<file path="src/rtl/iir_out_round_sat_pkg.sv">
// Shared iir8 constants plus a reference round/saturate helper for model reuse.
package iir_out_round_sat_pkg;

    localparam int unsigned IIR_NSAMP      = 8;
    localparam int unsigned IIR_MACC_BITS  = 27;
    localparam int unsigned IIR_MACC_FRAC  = 13;
    localparam int unsigned IIR_SAMP_BITS  = 12;
    localparam int unsigned IIR_ROUND_BITS = IIR_MACC_BITS + 1 - IIR_MACC_FRAC;

    typedef struct packed {
        logic                     sat;
        logic [IIR_SAMP_BITS-1:0] out;
    } sat_round_t;

    // Round half up to integer, then clamp to the signed sample range.
    function automatic sat_round_t sat_round(input logic [IIR_MACC_BITS-1:0] din);
        logic [IIR_MACC_BITS:0]    sum;
        logic [IIR_ROUND_BITS-1:0] r;
        logic [IIR_ROUND_BITS-IIR_SAMP_BITS:0] upper;
        sat_round_t res;
        sum   = {din[IIR_MACC_BITS-1], din} + ((IIR_MACC_BITS+1)'(1) << (IIR_MACC_FRAC - 1));
        r     = sum[IIR_MACC_BITS:IIR_MACC_FRAC];
        upper = r[IIR_ROUND_BITS-1:IIR_SAMP_BITS-1];
        if (upper == '0 || upper == '1) begin
            res.sat = 1'b0;
            res.out = r[IIR_SAMP_BITS-1:0];
        end else begin
            res.sat = 1'b1;
            res.out = r[IIR_ROUND_BITS-1] ? {1'b1, {(IIR_SAMP_BITS-1){1'b0}}}
                                          : {1'b0, {(IIR_SAMP_BITS-1){1'b1}}};
        end
        return res;
    endfunction

endpackage

</file>
<file path="src/rtl/iir_out_round_sat_lane.sv">
// One lane: stage 1 rounds half up, stage 2 saturates to OUT_BITS signed.
module iir_round_sat_lane
    import iir_out_round_sat_pkg::*;
#(
    parameter int unsigned IN_BITS   = IIR_MACC_BITS,
    parameter int unsigned FRAC_BITS = IIR_MACC_FRAC,
    parameter int unsigned OUT_BITS  = IIR_SAMP_BITS
) (
    input  logic                clk,
    input  logic                rst_n,
    input  logic [IN_BITS-1:0]  din,
    output logic [OUT_BITS-1:0] dout,
    output logic                sat,
    output logic                sat_next
);

    localparam int unsigned R_BITS = IN_BITS + 1 - FRAC_BITS;
    localparam logic [IN_BITS:0] HALF =
        {{(IN_BITS + 1 - FRAC_BITS){1'b0}}, 1'b1, {(FRAC_BITS - 1){1'b0}}};

    logic [IN_BITS:0]         sum;
    logic [R_BITS-1:0]        r_q;
    logic [R_BITS-OUT_BITS:0] upper;
    logic [OUT_BITS-1:0]      dout_next;

    always_comb begin
        sum = {din[IN_BITS-1], din} + HALF;
    end

    // In range exactly when every bit above the output sign bit matches it.
    always_comb begin
        upper     = r_q[R_BITS-1:OUT_BITS-1];
        sat_next  = 1'b0;
        dout_next = r_q[OUT_BITS-1:0];
        if (!(upper == '0 || upper == '1)) begin
            sat_next  = 1'b1;
            dout_next = r_q[R_BITS-1] ? {1'b1, {(OUT_BITS-1){1'b0}}}
                                      : {1'b0, {(OUT_BITS-1){1'b1}}};
        end
    end

    always_ff @(posedge clk or negedge rst_n) begin
        if (!rst_n) begin
            r_q  <= '0;
            dout <= '0;
            sat  <= 1'b0;
        end else begin
            r_q  <= sum[IN_BITS:FRAC_BITS];
            dout <= dout_next;
            sat  <= sat_next;
        end
    end

endmodule

</file>
<file path="src/rtl/iir_out_round_sat.sv">
// iir8 output stage: per-lane round + saturate, valid pipeline and saturation statistics.
module iir_out_round_sat
    import iir_out_round_sat_pkg::*;
#(
    parameter int unsigned NSAMP     = IIR_NSAMP,
    parameter int unsigned IN_BITS   = IIR_MACC_BITS,
    parameter int unsigned FRAC_BITS = IIR_MACC_FRAC,
    parameter int unsigned OUT_BITS  = IIR_SAMP_BITS,
    parameter int unsigned CNT_BITS  = 16
) (
    input  logic                      clk,
    input  logic                      rst_n,
    input  logic [NSAMP*IN_BITS-1:0]  dat_i,
    input  logic                      valid_i,
    output logic [NSAMP*OUT_BITS-1:0] dat_o,
    output logic                      valid_o,
    output logic [NSAMP-1:0]          sat_o,
    output logic                      sat_flag_o,
    output logic [CNT_BITS-1:0]       sat_cnt_o,
    input  logic                      sat_clr_i
);

    logic [NSAMP-1:0] lane_sat;
    logic [NSAMP-1:0] lane_sat_next;
    logic             valid_s1;
    logic             sat_event;

    for (genvar k = 0; k < NSAMP; k++) begin : g_lane
        iir_round_sat_lane #(
            .IN_BITS   (IN_BITS),
            .FRAC_BITS (FRAC_BITS),
            .OUT_BITS  (OUT_BITS)
        ) u_lane (
            .clk      (clk),
            .rst_n    (rst_n),
            .din      (dat_i[k*IN_BITS +: IN_BITS]),
            .dout     (dat_o[k*OUT_BITS +: OUT_BITS]),
            .sat      (lane_sat[k]),
            .sat_next (lane_sat_next[k])
        );
    end

    always_comb begin
        sat_o = lane_sat & {NSAMP{valid_o}};
    end

    // Event is taken from the stage-2 inputs so the stats move on the same edge as sat_o.
    always_comb begin
        sat_event = valid_s1 && (|lane_sat_next);
    end

    always_ff @(posedge clk or negedge rst_n) begin
        if (!rst_n) begin
            valid_s1 <= 1'b0;
            valid_o  <= 1'b0;
        end else begin
            valid_s1 <= valid_i;
            valid_o  <= valid_s1;
        end
    end

    always_ff @(posedge clk or negedge rst_n) begin
        if (!rst_n) begin
            sat_flag_o <= 1'b0;
            sat_cnt_o  <= '0;
        end else if (sat_clr_i) begin
            sat_flag_o <= sat_event;
            sat_cnt_o  <= sat_event ? CNT_BITS'(1) : '0;
        end else if (sat_event) begin
            sat_flag_o <= 1'b1;
            if (sat_cnt_o != '1) begin
                sat_cnt_o <= sat_cnt_o + CNT_BITS'(1);
            end
        end
    end

endmodule

</file>
<file path="config.mk">
export PLATFORM = asap7
export DESIGN_NAME = iir_out_round_sat
export DESIGN_NICKNAME = d
export VERILOG_FILES = /design/src/rtl/iir_out_round_sat_pkg.sv /design/src/rtl/iir_out_round_sat_lane.sv /design/src/rtl/iir_out_round_sat.sv
export SDC_FILE = /design/constraint.sdc
export NUM_CORES = 1
export LEC_CHECK = 0
export CELL_PAD_IN_SITES_DETAIL_PLACEMENT = 0
export CELL_PAD_IN_SITES_GLOBAL_PLACEMENT = 2
export CORE_MARGIN = 1
export CORE_UTILIZATION = 43
export CORNER = TC
export DETAILED_ROUTE_END_ITERATION = 6
export DONT_BUFFER_PORTS = 1
export HOLD_SLACK_MARGIN = 5.0
export PLACE_DENSITY_LB_ADDON = 0.1
export SETUP_SLACK_MARGIN = 30.0
export SLEW_MARGIN = 20
export SYNTH_ARGS = -nofsm -noshare
export SYNTH_HDL_FRONTEND = slang
export SYNTH_SLANG_ARGS = --single-unit
</file>
<file path="constraint.sdc">
# times in ps, capacitances in fF
create_clock -name clk -period 440 [get_ports clk]
set_input_delay 66 -clock clk [delete_from_list [all_inputs] [get_ports clk]]
set_output_delay 66 -clock clk [all_outputs]
set_load 2 [all_outputs]
</file>
Yosys cells after proc, flatten, opt, wreduce, memory -nomap -nowiden
Index checks and enable logic that the tools add are counted.
{"block": "word_totals", "regBits": 243, "in_bits": 220, "output_inout_bits": 122, "elab_cells": 98}
{"block": "op_classes", "add_sub_neg": 9, "eq_ne": 9, "n_mux": 30, "bitwise": 1, "reduce_logical": 21}
{"cell": "$add 27x14->28 const B", "n": 8}
{"cell": "$mux 12", "n": 16}
{"cell": "$mux 16", "n": 3}
{"cell": "$eq 4x4->1 const B", "n": 8}
{"cell": "$logic_not 4->1", "n": 8}
{"cell": "$add 16x1->16 const B", "n": 1}
{"cell": "$ne 16x16->1 const B", "n": 1}
{"cell": "$mux 1", "n": 11}
{"cell": "$and 8x8->8", "n": 1}
{"cell": "$logic_or 1x1->1", "n": 8}
{"cell": "$reduce_or 8->1", "n": 1}
{"cell": "$reduce_bool 2->1", "n": 2}
{"cell": "$reduce_and 2->1", "n": 1}
{"cell": "$logic_and 1x1->1", "n": 1}

Logic depth before layout (Yosys ltp)
Gate-level depths: netlist of the first run.
{"block": "logic_depth", "depth_word": 7, "mapped_depth": 7, "mapped_depth_nobuf": 6}

Modules after synthesis
A second synthesis of the first run with hierarchy kept.
{"block": "unflattened", "hier_cells": 883, "hier_area_um2": 158.208}
{"mod": "iir_round_sat_lane", "instances": 8, "cells_each": 94, "area_each_um2": 17.613, "seq_area_each_um2": 10.614}
{"mod": "iir_out_round_sat", "instances": 1, "cells_each": 131, "area_each_um2": 17.306, "seq_area_each_um2": 7.203}

Worst setup path before layout of the first run
OpenSTA, ideal clock, no wires.
{"block": "synth_timing", "path_type": "reg-to-reg", "startpoint": "register sat_cnt_o[0]", "endpoint": "register sat_cnt_o[13]", "setup_time_ps": 20.2, "t_arrival_ps": 300.0, "required_ps": 419.8, "slack_ps": 119.9, "path_stages_with_launch": 8, "path_buffers": 1, "period_less_slack_ps": 320.1, "path_cell_list": "DFFASRHQNx1 -> BUFx6f -> OR4x2 -> OR4x2 -> OR3x1 -> OR3x1 -> OAI21x1 -> AND3x2"}
{"block": "synth_via", "elab_chain_cells": 4, "word_cells_on_any_way": 7, "cone_classes": "add/sub (1); eq/ne (1); mux (3); reduce/logical (2)"}
{"element": "start: declaration", "line": "iir_out_round_sat.sv:19", "source": "output logic [CNT_BITS-1:0] sat_cnt_o,"}
{"element": "start signal: assignment", "line": "iir_out_round_sat.sv:68", "source": "sat_cnt_o <= sat_event ? CNT_BITS'(1) : '0;"}
{"element": "start signal: assignment", "line": "iir_out_round_sat.sv:72", "source": "sat_cnt_o <= sat_cnt_o + CNT_BITS'(1);"}
{"element": "$add 16x1->16", "line": "iir_out_round_sat.sv:72"}
{"element": "$mux 16", "line": "iir_out_round_sat.sv:71", "source": "if (sat_cnt_o != '1) begin"}
{"element": "$mux 16", "line": "iir_out_round_sat.sv:69", "source": "end else if (sat_event) begin"}
{"element": "$mux 16", "line": "iir_out_round_sat.sv:66", "source": "end else if (sat_clr_i) begin"}
Parallel ways exist; a longest one is shown, timed or not. The select of a mux whose other input is x is not followed.
A chain may end at the register's enable or synchronous reset.

Worst setup path after layout of the first run
Same ends and word-level chain as after synthesis.

==> summary.txt, run 1 <==
Outcome
  • Outcome: finished clean

Timing
  • Max Clock Freq: 2.873 GHz
  • Worst hold margin: 11.08 ps
  • Final Hold Viols: 0
  • Final total negative setup slack: 0 ps
  • Final worst slack: roughly 92 ps
  • Worst Clk Skew: 7.673 ps
  • Final worst path period share: 79.11%
  • Slew of the pin with the lowest slew margin: about 140 ps
  • Unrepaired setup endpoints after global routing: false
  • Max-slew violation total from the final report: 0
  • Setup violation total in the final timing report: 0
  • Max-Slew Margin vs Limit: 56.41%
  • Minimum clock period: 348.1 ps

Place
  • Sum of net half-perimeters after detailed placement: 1.853 mm
  • Number of I/O port buffers: 0
  • Number of cells after detailed placement: between 1,000 and 1,500
  • Total cell area at the placement stage: about 160 um2
  • Routability Congestion: 0.5526
  • Placement-stage worst setup slack: 100.3 ps

Final layout
  • Area used by sequential logic in the layout: ~90 um2
  • Area grow syn2layout: 32.53%
  • Final Core Density: between 50% and 60%
  • Antenna Cells: 0
  • Share of cells above drive strength 1: 36.89%
  • Final instance count without filler cells: around 1,600
  • Final design area excluding fillers: 198.6 um2
  • Commonest cells after routing, fill and taps aside: BUFx2_ASAP7_75t_R, DFFASRHQNx1_ASAP7_75t_R, TIEHIx1_ASAP7_75t_R
  • Final net count: 1,670
  • Most frequent standard cell in the layout excluding fill and tap cells: BUFx2_ASAP7_75t_R
  • Multi-input logic area: between 40 and 50 um2
  • FILL cells: ~1,800

Floorplanning
  • Die Span X: 20.67 um
  • Total die area: about 430 um2
  • Starting density of the core: 43.81%
  • Core area: between 300 and 400 um2
  • # rows: 68
  • Die outline height: around 21 um
  • I/O pin count: 342

Synth
  • Share of the synthesized area in the top cell type: 61.47%
  • Synth Register Bits: 243
  • Biggest area contributors in the synthesized netlist: DFFASRHQNx1_ASAP7_75t_R, AOI21x1_ASAP7_75t_R, XOR2x2_ASAP7_75t_R
  • Synth unique cells: 27
  • Post-Synthesis Cells: 837
  • Top cell type by total area after synthesis: DFFASRHQNx1_ASAP7_75t_R
  • Netlist area before placement: 149.9 um2
  • Post-synthesis sequential area ratio: 61.47%
  • Syn. warnings: 1
  • Mean cell area of the mapped netlist: 0.1790 um2

Clock network
  • Number of levels the H-tree was split into: 1
  • Maximum clock path buffer count: 3
  • Clock Pin Slew Worst Setup and Hold Paths: approximately 15 ps
  • Number of CTS-inserted buffers: 30
  • Worst-Skew Late Latency: 101 ps
  • Clock net sink count: 243
  • Setup bufs post-CTS: 0
  • Clock tree from TritonCTS: done
  • Number of buffers inserted for hold repair after clock tree synthesis: 252
  • Clock tree root buffer cell: BUFx4_ASAP7_75t_R

Global routing
  • Total routing resource utilization after global routing: just under 8%
  • Total overflow reported by the global router: 0
  • First-pass GRT wire length: between 4 and 5 mm
  • Maximum number of pins on one net before global-route repair: 244
  • Number of global-route vias before repair: 8,716

Detailed routing
  • Routed vias/inst: 5.862
  • Wire length reported by the detailed router: 2.815 mm
  • M3 Routed Length: 1.459 mm
  • Starting DRT DRC Count: approximately 120
  • Post-detailed-route wirelength per cell: between 1.5 and 2 um
  • M2 Wirelength: around 880 um
  • Total DRC errors in the routed layout: 0
  • Remaining antenna violation count: 0
  • Sum of M4 wire segment lengths after detailed routing: roughly 290 um
  • Detailed-router iteration count before antenna repair: 4
  • Via Count: 9,426

Power
  • PD cells: 6852 nW/um2
  • Peak supply drop: 2.014 mV
  • Leakage: 123.9 nW
  • Total design power: 1.361 mW

Setup path
  • Worst Path Required: 518 ps
  • Data arrival, critical path: about 430 ps
  • Worst setup path startpoint: sat_cnt_o[0]
  • Critical path startpoint category: flip-flop
  • Endpoint of the lowest-slack register-to-register path: sat_cnt_o[13]
  • Worst Setup EP: sat_cnt_o[13]
  • Maximum fanout along the worst path: 7
  • Kind of end point of the critical path: flip-flop
  • Reg2Reg Depth: 6
  • Worst setup path category: reg2reg
  • Worst reg-to-reg setup slack: 92 ps
  • Origin of the critical flop-to-flop path: sat_cnt_o[0]

Hold path
  • Worst hold path type: in2reg
  • Min-Delay Path Depth: 3

Job
  • Number of maximum-capacitance violations: 0
-- routing by layer --
layer / GRT usage [%] / share of wire (%) / vias to the layer above
M4: 3.438 / 10 / 189
M3: 16.38 / 52 / 466
M1: - / - / 3635
M5: 3.413 / 6.7 / 2
M2: 14.60 / 31 / 5134
M6: 0 / 0 / 0
M7: 0 / 0 / -
-- worst min-delay path by stage --
stage	startpoint	endpoint	slack, ps
after floorplan	rst_n	g_lane[0].u_lane.dout[0]	45
after global placement	rst_n	g_lane[2].u_lane.r_q[7]	49
after detailed placement	rst_n	g_lane[2].u_lane.r_q[7]	49
after CTS	valid_i	valid_s1	-3
after global routing	dat_i[40]	g_lane[1].u_lane.r_q[0]	5
final	dat_i[202]	g_lane[7].u_lane.r_q[2]	11
-- flip-flops by register name, summed over array words and instances (netlist names) --
| register | flops |
|---|---|
| g_lane.u_lane.dout | 96 |
| sat_cnt_o | 16 |
| g_lane.u_lane.r_q | 120 |
| valid_s1 | 1 |
| sat_flag_o | 1 |
| valid_o | 1 |
| g_lane.u_lane.sat | 8 |
-- area by class of cell --
class                      instances  share of cell area [%]
clock buffer                      54                   4.155
inverter                         141                   3.106
multi-input combinational        431                   25.11
sequential                       243                   46.38
tap                              136                   1.997
tie                              243                   5.352
timing repair buffer             360                   13.90
-- Yosys cell counts (all sizes together) --
master,n
INV,141
AOI211,2
OA21,1
AND4,26
XOR2,64
AO32,6
AND3,38
OAI21,4
OR3,17
OR4,8
OA211,2
NAND2,44
AOI21,90
TIEHI,1
AO21,10
NOR2,50
OR2,2
AND5,10
DFFASRHQN,243
BUF,21
XNOR2,48
AND2,9
-- cell families (layout without fill, tap and decap cells) --
logic type                count (synthesis)  count (layout)  share of synthesized area [%]
AOI/OAI and AO/OA                       115             115                          8.825
xor gates and xnor gates                112             112                          11.99
buffers and inverters                   162             555                          5.225
DFF                                     243             243                          61.47
other                                     1             243                        0.02919
and+or+nand+nor                         204             204                          12.46
-- critical path, stage by stage (launching register included) --
cell                     delay, ps
DFFASRHQNx1_ASAP7_75t_R         84
OR4x2_ASAP7_75t_R               60
OR4x2_ASAP7_75t_R               59
OR3x1_ASAP7_75t_R               40
OR3x1_ASAP7_75t_R               36
OAI21x1_ASAP7_75t_R             14
AND3x2_ASAP7_75t_R              31
-- power breakdown --
| part | switching (mW) | leakage (nW) | internal (mW) |
|---|---|---|---|
| Sequential | 0.0210 | 43.6 | 0.565 |
| Clock | 0.225 | 11.0 | 0.350 |
| Combinational | 0.108 | 69.3 | 0.0921 |
| Total | 0.353 | 124 | 1.01 |
No activity file was read; power rests on OpenSTA's default activity.
==> run 2: changes to the inputs <==
- CORE_UTILIZATION: 43 -> 38
- clock period: 440 -> 304 ps (I/O delays scaled with it)
==> run 2 against run 1 <==
Net effect:
- first-iteration DRC count rose by 46%
- global-route usage fell by 0.41 points
- critical path depth did not move
- sequential share of layout area fell by 5.1 points
- via count rose by 13%
- die area rose by 12%
- clock power rose by 49%
- cell area rose by 12%
- core utilization fell by 0.96 points
- sequential power rose by 45%
==> summary.txt, run 2 (synthesis gave the netlist of run 1 again) <==
Outcome
  • Outcome: finished clean

Final layout
  • Flip-flop count of the largest register after layout: 120
  • FILL cells: between 2,000 and 2,500
  • Biggest regs: g_lane.u_lane.r_q (120), g_lane.u_lane.dout (96), sat_cnt_o (16)
  • Commonest cells after routing, fill and taps aside: BUFx2_ASAP7_75t_R, DFFASRHQNx1_ASAP7_75t_R, TIEHIx1_ASAP7_75t_R
  • Most frequent standard cell in the layout excluding fill and tap cells: BUFx2_ASAP7_75t_R
  • Final net count: 1,950
  • Antenna Cells: 0
  • Area grow syn2layout: 48.84%
  • Most flop-heavy register: g_lane.u_lane.r_q
  • Share of cells above drive strength 1: 48.97%

Power
  • Leakage: 153.3 nW
  • PD cells: 9273 nW/um2
  • Peak supply drop: 2.904 mV

Global routing
  • Number of global-route vias before repair: 9,195
  • Total overflow reported by the global router: 0
  • Total routing resource utilization after global routing: about 7.3%
  • First-pass GRT wire length: ~4.5 mm
  • Maximum number of pins on one net before global-route repair: about 240

Clock network
  • Clock tree root buffer cell: BUFx4_ASAP7_75t_R
  • Clock tree from TritonCTS: done
  • Clock Pin Slew Worst Setup and Hold Paths: 17 ps
  • Worst-Skew Late Latency: 105 ps
  • Number of CTS-inserted buffers: 31
  • Clock net sink count: 243
  • Maximum clock path buffer count: 3
  • Number of levels the H-tree was split into: 1

Timing
  • Setup violation total in the final timing report: 0
  • Minimum clock period: roughly 300 ps
  • Max Clock Freq: 3.323 GHz
  • Worst Clk Skew: roughly 9 ps
  • Final worst path period share: 98.98%
  • Final worst slack: 3.091 ps
  • Final total negative setup slack: 0 ps
  • Final Hold Viols: 0
  • Max-slew violation total from the final report: 0
  • Slew of the pin with the lowest slew margin: 259.6 ps
  • Unrepaired setup endpoints after global routing: true
  • Max-Slew Margin vs Limit: 18.87%

Setup path
  • Worst setup path category: reg2reg
  • Maximum fanout along the worst path: 4
  • Kind of end point of the critical path: flip-flop
  • Worst setup path startpoint: sat_cnt_o[9]
  • Worst Path Required: slightly below 400 ps
  • Critical path startpoint category: flip-flop
  • Data arrival, critical path: 384 ps
  • Origin of the critical flop-to-flop path: sat_cnt_o[9]

Place
  • Placement-stage worst setup slack: about 5.6 ps
  • Sum of net half-perimeters after detailed placement: 2.056 mm
  • Routability Congestion: between 0.5 and 0.6
  • Number of I/O port buffers: 0

Detailed routing
  • Starting DRT DRC Count: 179
  • Via Count: 10,670
  • Remaining antenna violation count: 0
  • Sum of M4 wire segment lengths after detailed routing: 282 um
  • Total DRC errors in the routed layout: 0
  • Wire length reported by the detailed router: 3.203 mm
  • Post-detailed-route wirelength per cell: between 1.5 and 2 um
  • M3 Routed Length: approximately 1.7 mm
  • Routed vias/inst: 5.617
  • Detailed-router iteration count before antenna repair: 4
  • M2 Wirelength: around 1.1 mm

Floorplanning
  • I/O pin count: 342
  • Die outline height: between 20 and 25 um
  • Starting density of the core: 38.36%
  • Core area: about 400 um2
  • # rows: 73
  • Die Span X: 21.86 um
  • Total die area: about 480 um2

Job
  • Number of maximum-capacitance violations: 0

Hold path
  • Worst hold path type: in2reg
  • Worst hold path startpoint: sat_clr_i
-- run 2: cell type report --
class | instances | area (um2) | area share, %
clock buffers | 54 | 8.354 | 3.746
repair buffers | 639 | 49.18 | 22.05
clock inverters | 3 | 0.2333 | 0.1046
flip-flops and latches | 243 | 92.12 | 41.30
inverters | 141 | 6.269 | 2.811
multi-input cells | 431 | 52.01 | 23.32
tie cells | 243 | 10.63 | 4.765
well taps | 146 | 4.257 | 1.909
-- run 2: metrics by stage --
step | hold slack (ps) | cell area (um2) | utilization [%] | cells | power [mW]
floorplan | 24.44 | 161.8 | - | 1079 | 1.018
CTS | -84.11 | 197.8 | 50.64 | 1579 | 1.983
global placement | 29.81 | 168.1 | 43.04 | 1246 | 1.041
detailed placement | 29.85 | 168.1 | 43.04 | 1246 | 1.043
global route | 5.017 | 223.0 | 57.10 | 1900 | 2.140
finish | 12.05 | 223.0 | 57.10 | 1900 | 2.068
-- run 2: critical path: stages (launching register included) --
cell and delay (ps):
DFFASRHQNx1_ASAP7_75t_R 68, OR4x1_ASAP7_75t_R 44, OR4x2_ASAP7_75t_R 56, OR3x1_ASAP7_75t_R 36
OR3x1_ASAP7_75t_R 33, OAI21x1_ASAP7_75t_R 14, AND3x2_ASAP7_75t_R 28
-- run 2: final timing paths --
path | end | slack (ps) | cells after the start
max in group asynchronous | g_lane[0].u_lane.r_q[0] | 90 | 8
min reg2reg | g_lane[6].u_lane.dout[7] | 47 | 1
min | sat_cnt_o[15] | 12 | 4
max | sat_cnt_o[13] | 3 | 6
min in group asynchronous | g_lane[5].u_lane.dout[1] | 34 | 7
max reg2reg | sat_cnt_o[13] | 3 | 6
-- run 2: repair_timing --
item,4_1_cts,5_1_grt
gates resized for setup,15,25
endpoints found under the hold margin,381,276
setup buffers,11,13
endpoints found under the setup margin,47,36
hold buffers,265,306
pin swaps,24,19
-- run 2: power by group --
| group | internal (mW) | leakage [nW] | switching (mW) |
|---|---|---|---|
| Sequential | 0.819 | 43.6 | 0.0283 |
| Combinational | 0.181 | 98.3 | 0.184 |
| Clock | 0.518 | 11.4 | 0.338 |
| Total | 1.52 | 153 | 0.550 |
-- run 2: per-layer routing --
metal  vias up  share of wire (%)  global-route usage [%]
M1        4197                  -                       -
M2        5778                 33                   13.81
M3         493                 53                   15.58
M4         203                8.8                   3.313
M5           2                5.5                   3.048
M6           0                  0                       0
M7           -                  0                       0
==> run 3: changes to the inputs <==
- CORE_UTILIZATION: 38 -> 30
==> run 3 against run 2 <==
Net effect:
- the run now ends with negative hold slack unresolved
- global-route usage decreased by 0.83 points
- hold slack got worse by 61 ps
- cell count decreased by 12%
- power decreased by 9.8%
- count of clock-buffer cells in the layout decreased by 33
==> summary.txt, run 3 (synthesis gave the netlist of run 1 again) <==
Hold path
  • Worst hold path startpoint: sat_clr_i
  • Worst hold endpoint: sat_cnt_o[15]
  • Worst hold path type: in2reg
  • Min-Delay Path Depth: 1

Setup path
  • Cell-by-cell listing of the critical path: OR4x2 -> OR4x2 -> OR3x1 -> OR3x1 -> OAI21x1 -> AND3x2
  • Worst setup path category: reg2reg
  • Worst Path Required: 371 ps
  • Bufs and invs on worst path: 0
  • Origin of the critical flop-to-flop path: sat_cnt_o[2]
  • Endpoint of the lowest-slack register-to-register path: sat_cnt_o[13]
  • Kind of end point of the critical path: flip-flop
  • Reg2Reg Depth: 6
  • Slowest cell on the critical path: DFFASRHQNx1_ASAP7_75t_R
  • Maximum fanout along the worst path: 4
  • Worst reg-to-reg setup slack: approximately 10 ps
  • Max stage delay on crit path: between 60 and 70 ps
  • Crit-path leading delay family: simple AND/OR/NAND/NOR gates
  • Critical path startpoint category: flip-flop
  • Data arrival, critical path: about 360 ps

Global routing
  • Number of global-route vias before repair: 8,883
  • Total routing resource utilization after global routing: roughly 6.5%
  • First-pass GRT wire length: between 4 and 5 mm
  • Maximum number of pins on one net before global-route repair: 244
  • Total overflow reported by the global router: 0

Timing
  • Minimum clock period: 293.9 ps
  • Final total negative setup slack: 0 ps
  • Final worst slack: roughly 10 ps
  • Slew of the pin with the lowest slew margin: ~170 ps
  • Worst Clk Skew: just under 9 ps
  • Final Hold Viols: 4
  • Final worst path period share: 96.67%
  • Unrepaired setup endpoints after global routing: true
  • Worst hold margin: -48.96 ps
  • Setup violation total in the final timing report: 0
  • Max-Slew Margin vs Limit: 45.49%
  • Max-slew violation total from the final report: 0
  • Max Clock Freq: 3.403 GHz

Power
  • Net Sw Frac: 28.03%
  • Clock network fraction of total power: 38.2%
  • PD cells: just over 9000 nW/um2
  • Peak supply drop: about 4 mV
  • Cell Int Power: 1.343 mW
  • Combinational fraction of design power: 16.4%
  • Switching power: 0.5233 mW
  • Leakage: 133.1 nW
  • Sequential fraction of design power: 45.3%

Clock network
  • Number of CTS-inserted buffers: 16
  • Clock tree from TritonCTS: done
  • Worst-Skew Late Latency: between 80 and 90 ps
  • Maximum clock path buffer count: 3
  • Clock net sink count: between 200 and 250
  • Clock Pin Slew Worst Setup and Hold Paths: 17 ps
  • Number of levels the H-tree was split into: 1
  • Clock tree root buffer cell: BUFx8_ASAP7_75t_R

Detailed routing
  • Starting DRT DRC Count: 156
  • Routed vias/inst: 5.729
  • Total DRC errors in the routed layout: 0
  • M3 Routed Length: around 1.6 mm
  • Remaining antenna violation count: 0
  • Sum of M4 wire segment lengths after detailed routing: 315 um
  • Wire length reported by the detailed router: around 3.3 mm
  • Detailed-router iteration count before antenna repair: 4
  • Post-detailed-route wirelength per cell: 1.939 um
  • M2 Wirelength: 1.157 mm
  • Via Count: 9,625

Job
  • Number of maximum-capacitance violations: 0

Final layout
  • Final Core Density: 41.38%
  • Area grow syn2layout: 36.36%
  • Commonest cells after routing, fill and taps aside: BUFx2_ASAP7_75t_R, DFFASRHQNx1_ASAP7_75t_R, TIEHIx1_ASAP7_75t_R
  • Biggest regs: g_lane.u_lane.r_q (120), g_lane.u_lane.dout (96), sat_cnt_o (16)
  • Most frequent standard cell in the layout excluding fill and tap cells: BUFx2_ASAP7_75t_R
  • Flip-flop count of the largest register after layout: 120
  • Share of cells above drive strength 1: 40.37%
  • Antenna Cells: 0
  • Final net count: ~1,700
  • Most flop-heavy register: g_lane.u_lane.r_q

Outcome
  • Violations in the final reports: negative hold slack
  • Outcome: finished, violations left

Floorplanning
  • Core area: about 490 um2
  • Die Span X: 24.35 um
  • # rows: 82
  • Total die area: 592.9 um2
  • Die outline height: 24.35 um
  • Starting density of the core: 30.35%
  • I/O pin count: 342

Place
  • Placement-stage worst setup slack: -3.492 ps
  • Routability Congestion: 0.5531
  • Number of I/O port buffers: 0
  • Sum of net half-perimeters after detailed placement: 2.256 mm
[run 3: changes by cell type in the layout (fill, tap and decap cells not counted), moves of 3 or more]
cell | before | now
AO21x1_ASAP7_75t_R | 8 | 5
AO21x2_ASAP7_75t_R | 2 | 6
BUFx10_ASAP7_75t_R | 5 | 1
BUFx16f_ASAP7_75t_R | 0 | 14
BUFx2_ASAP7_75t_R | 581 | 373
BUFx3_ASAP7_75t_R | 50 | 58
BUFx4_ASAP7_75t_R | 3 | 0
BUFx6f_ASAP7_75t_R | 15 | 0
BUFx8_ASAP7_75t_R | 36 | 4
INVx1_ASAP7_75t_R | 138 | 141
INVx4_ASAP7_75t_R | 3 | 0
NOR2x1_ASAP7_75t_R | 38 | 48
NOR2x2_ASAP7_75t_R | 12 | 2
[run 3: routing by layer]
metal / global-route usage, % / vias to the layer above / part of all wire (%)
M1: - / 3742 / -
M2: 13.16 / 5318 / 36
M3: 13.31 / 417 / 50
M4: 3.198 / 148 / 9.7
M5: 2.056 / 0 / 4.8
M6: 0 / 0 / 0
M7: 0 / - / 0
[run 3: power by group through the flow]
stage,sequential [mW],combinational [mW],clock (mW)
after global routing,0.849,0.328,0.762
after global placement,0.863,0.183,0
after detailed placement,0.863,0.183,0
after CTS,0.847,0.264,0.733
final,0.846,0.307,0.713
after floorplan,0.860,0.157,0
[run 3: area by class of cell]
cell class	instances	area, um2
flip-flops and latches	243	92.12
multi-input cells	432	51.58
fillers	2582	289.4
tie cells	243	10.63
inverters	141	6.167
clock inverters	2	0.1750
repair buffers	434	33.34
well taps	164	4.782
clock buffers	21	5.540
[run 3: worst register-to-register path, delay by kind of cell (launching register included)]
kind	cells	stage delay [ps]
compound gates	1	14
flops	1	61
simple gates	5	202
[run 3: timing repair]
| action | 4_1_cts | 5_1_grt |
|---|---|---|
| pin swaps | 16 | 16 |
| hold buffers | 263 | 108 |
| cloned | 1 | 0 |
| setup buffers | 7 | 2 |
| resized for setup | 6 | 7 |
| endpoints found under the setup margin | 16 | 29 |
| hold endpoints to repair | 379 | 239 |
[run 3: worst max-delay path by stage]
stage	from	to	slack [ps]	cells after the start
global route	g_lane[3].u_lane.r_q[14]	sat_cnt_o[11]	-1	7
detailed placement	g_lane[3].u_lane.r_q[14]	sat_cnt_o[6]	-3	6
floorplan	sat_cnt_o[0]	sat_cnt_o[13]	-14	7
finish	sat_cnt_o[2]	sat_cnt_o[13]	10	6
CTS	sat_cnt_o[2]	sat_cnt_o[13]	9	6
global placement	g_lane[3].u_lane.r_q[14]	sat_cnt_o[3]	-6	6
[run 3: per-stage QoR]
stage,hold slack (ps),area [um2],cells,power (mW)
global route,-54.34,204.3,1680,1.938
CTS,-64.42,195.2,1568,1.844
floorplan,24.44,161.8,1079,1.018
detailed placement,29.68,169.5,1274,1.047
finish,-48.96,204.3,1680,1.866
global placement,30.09,169.5,1274,1.046
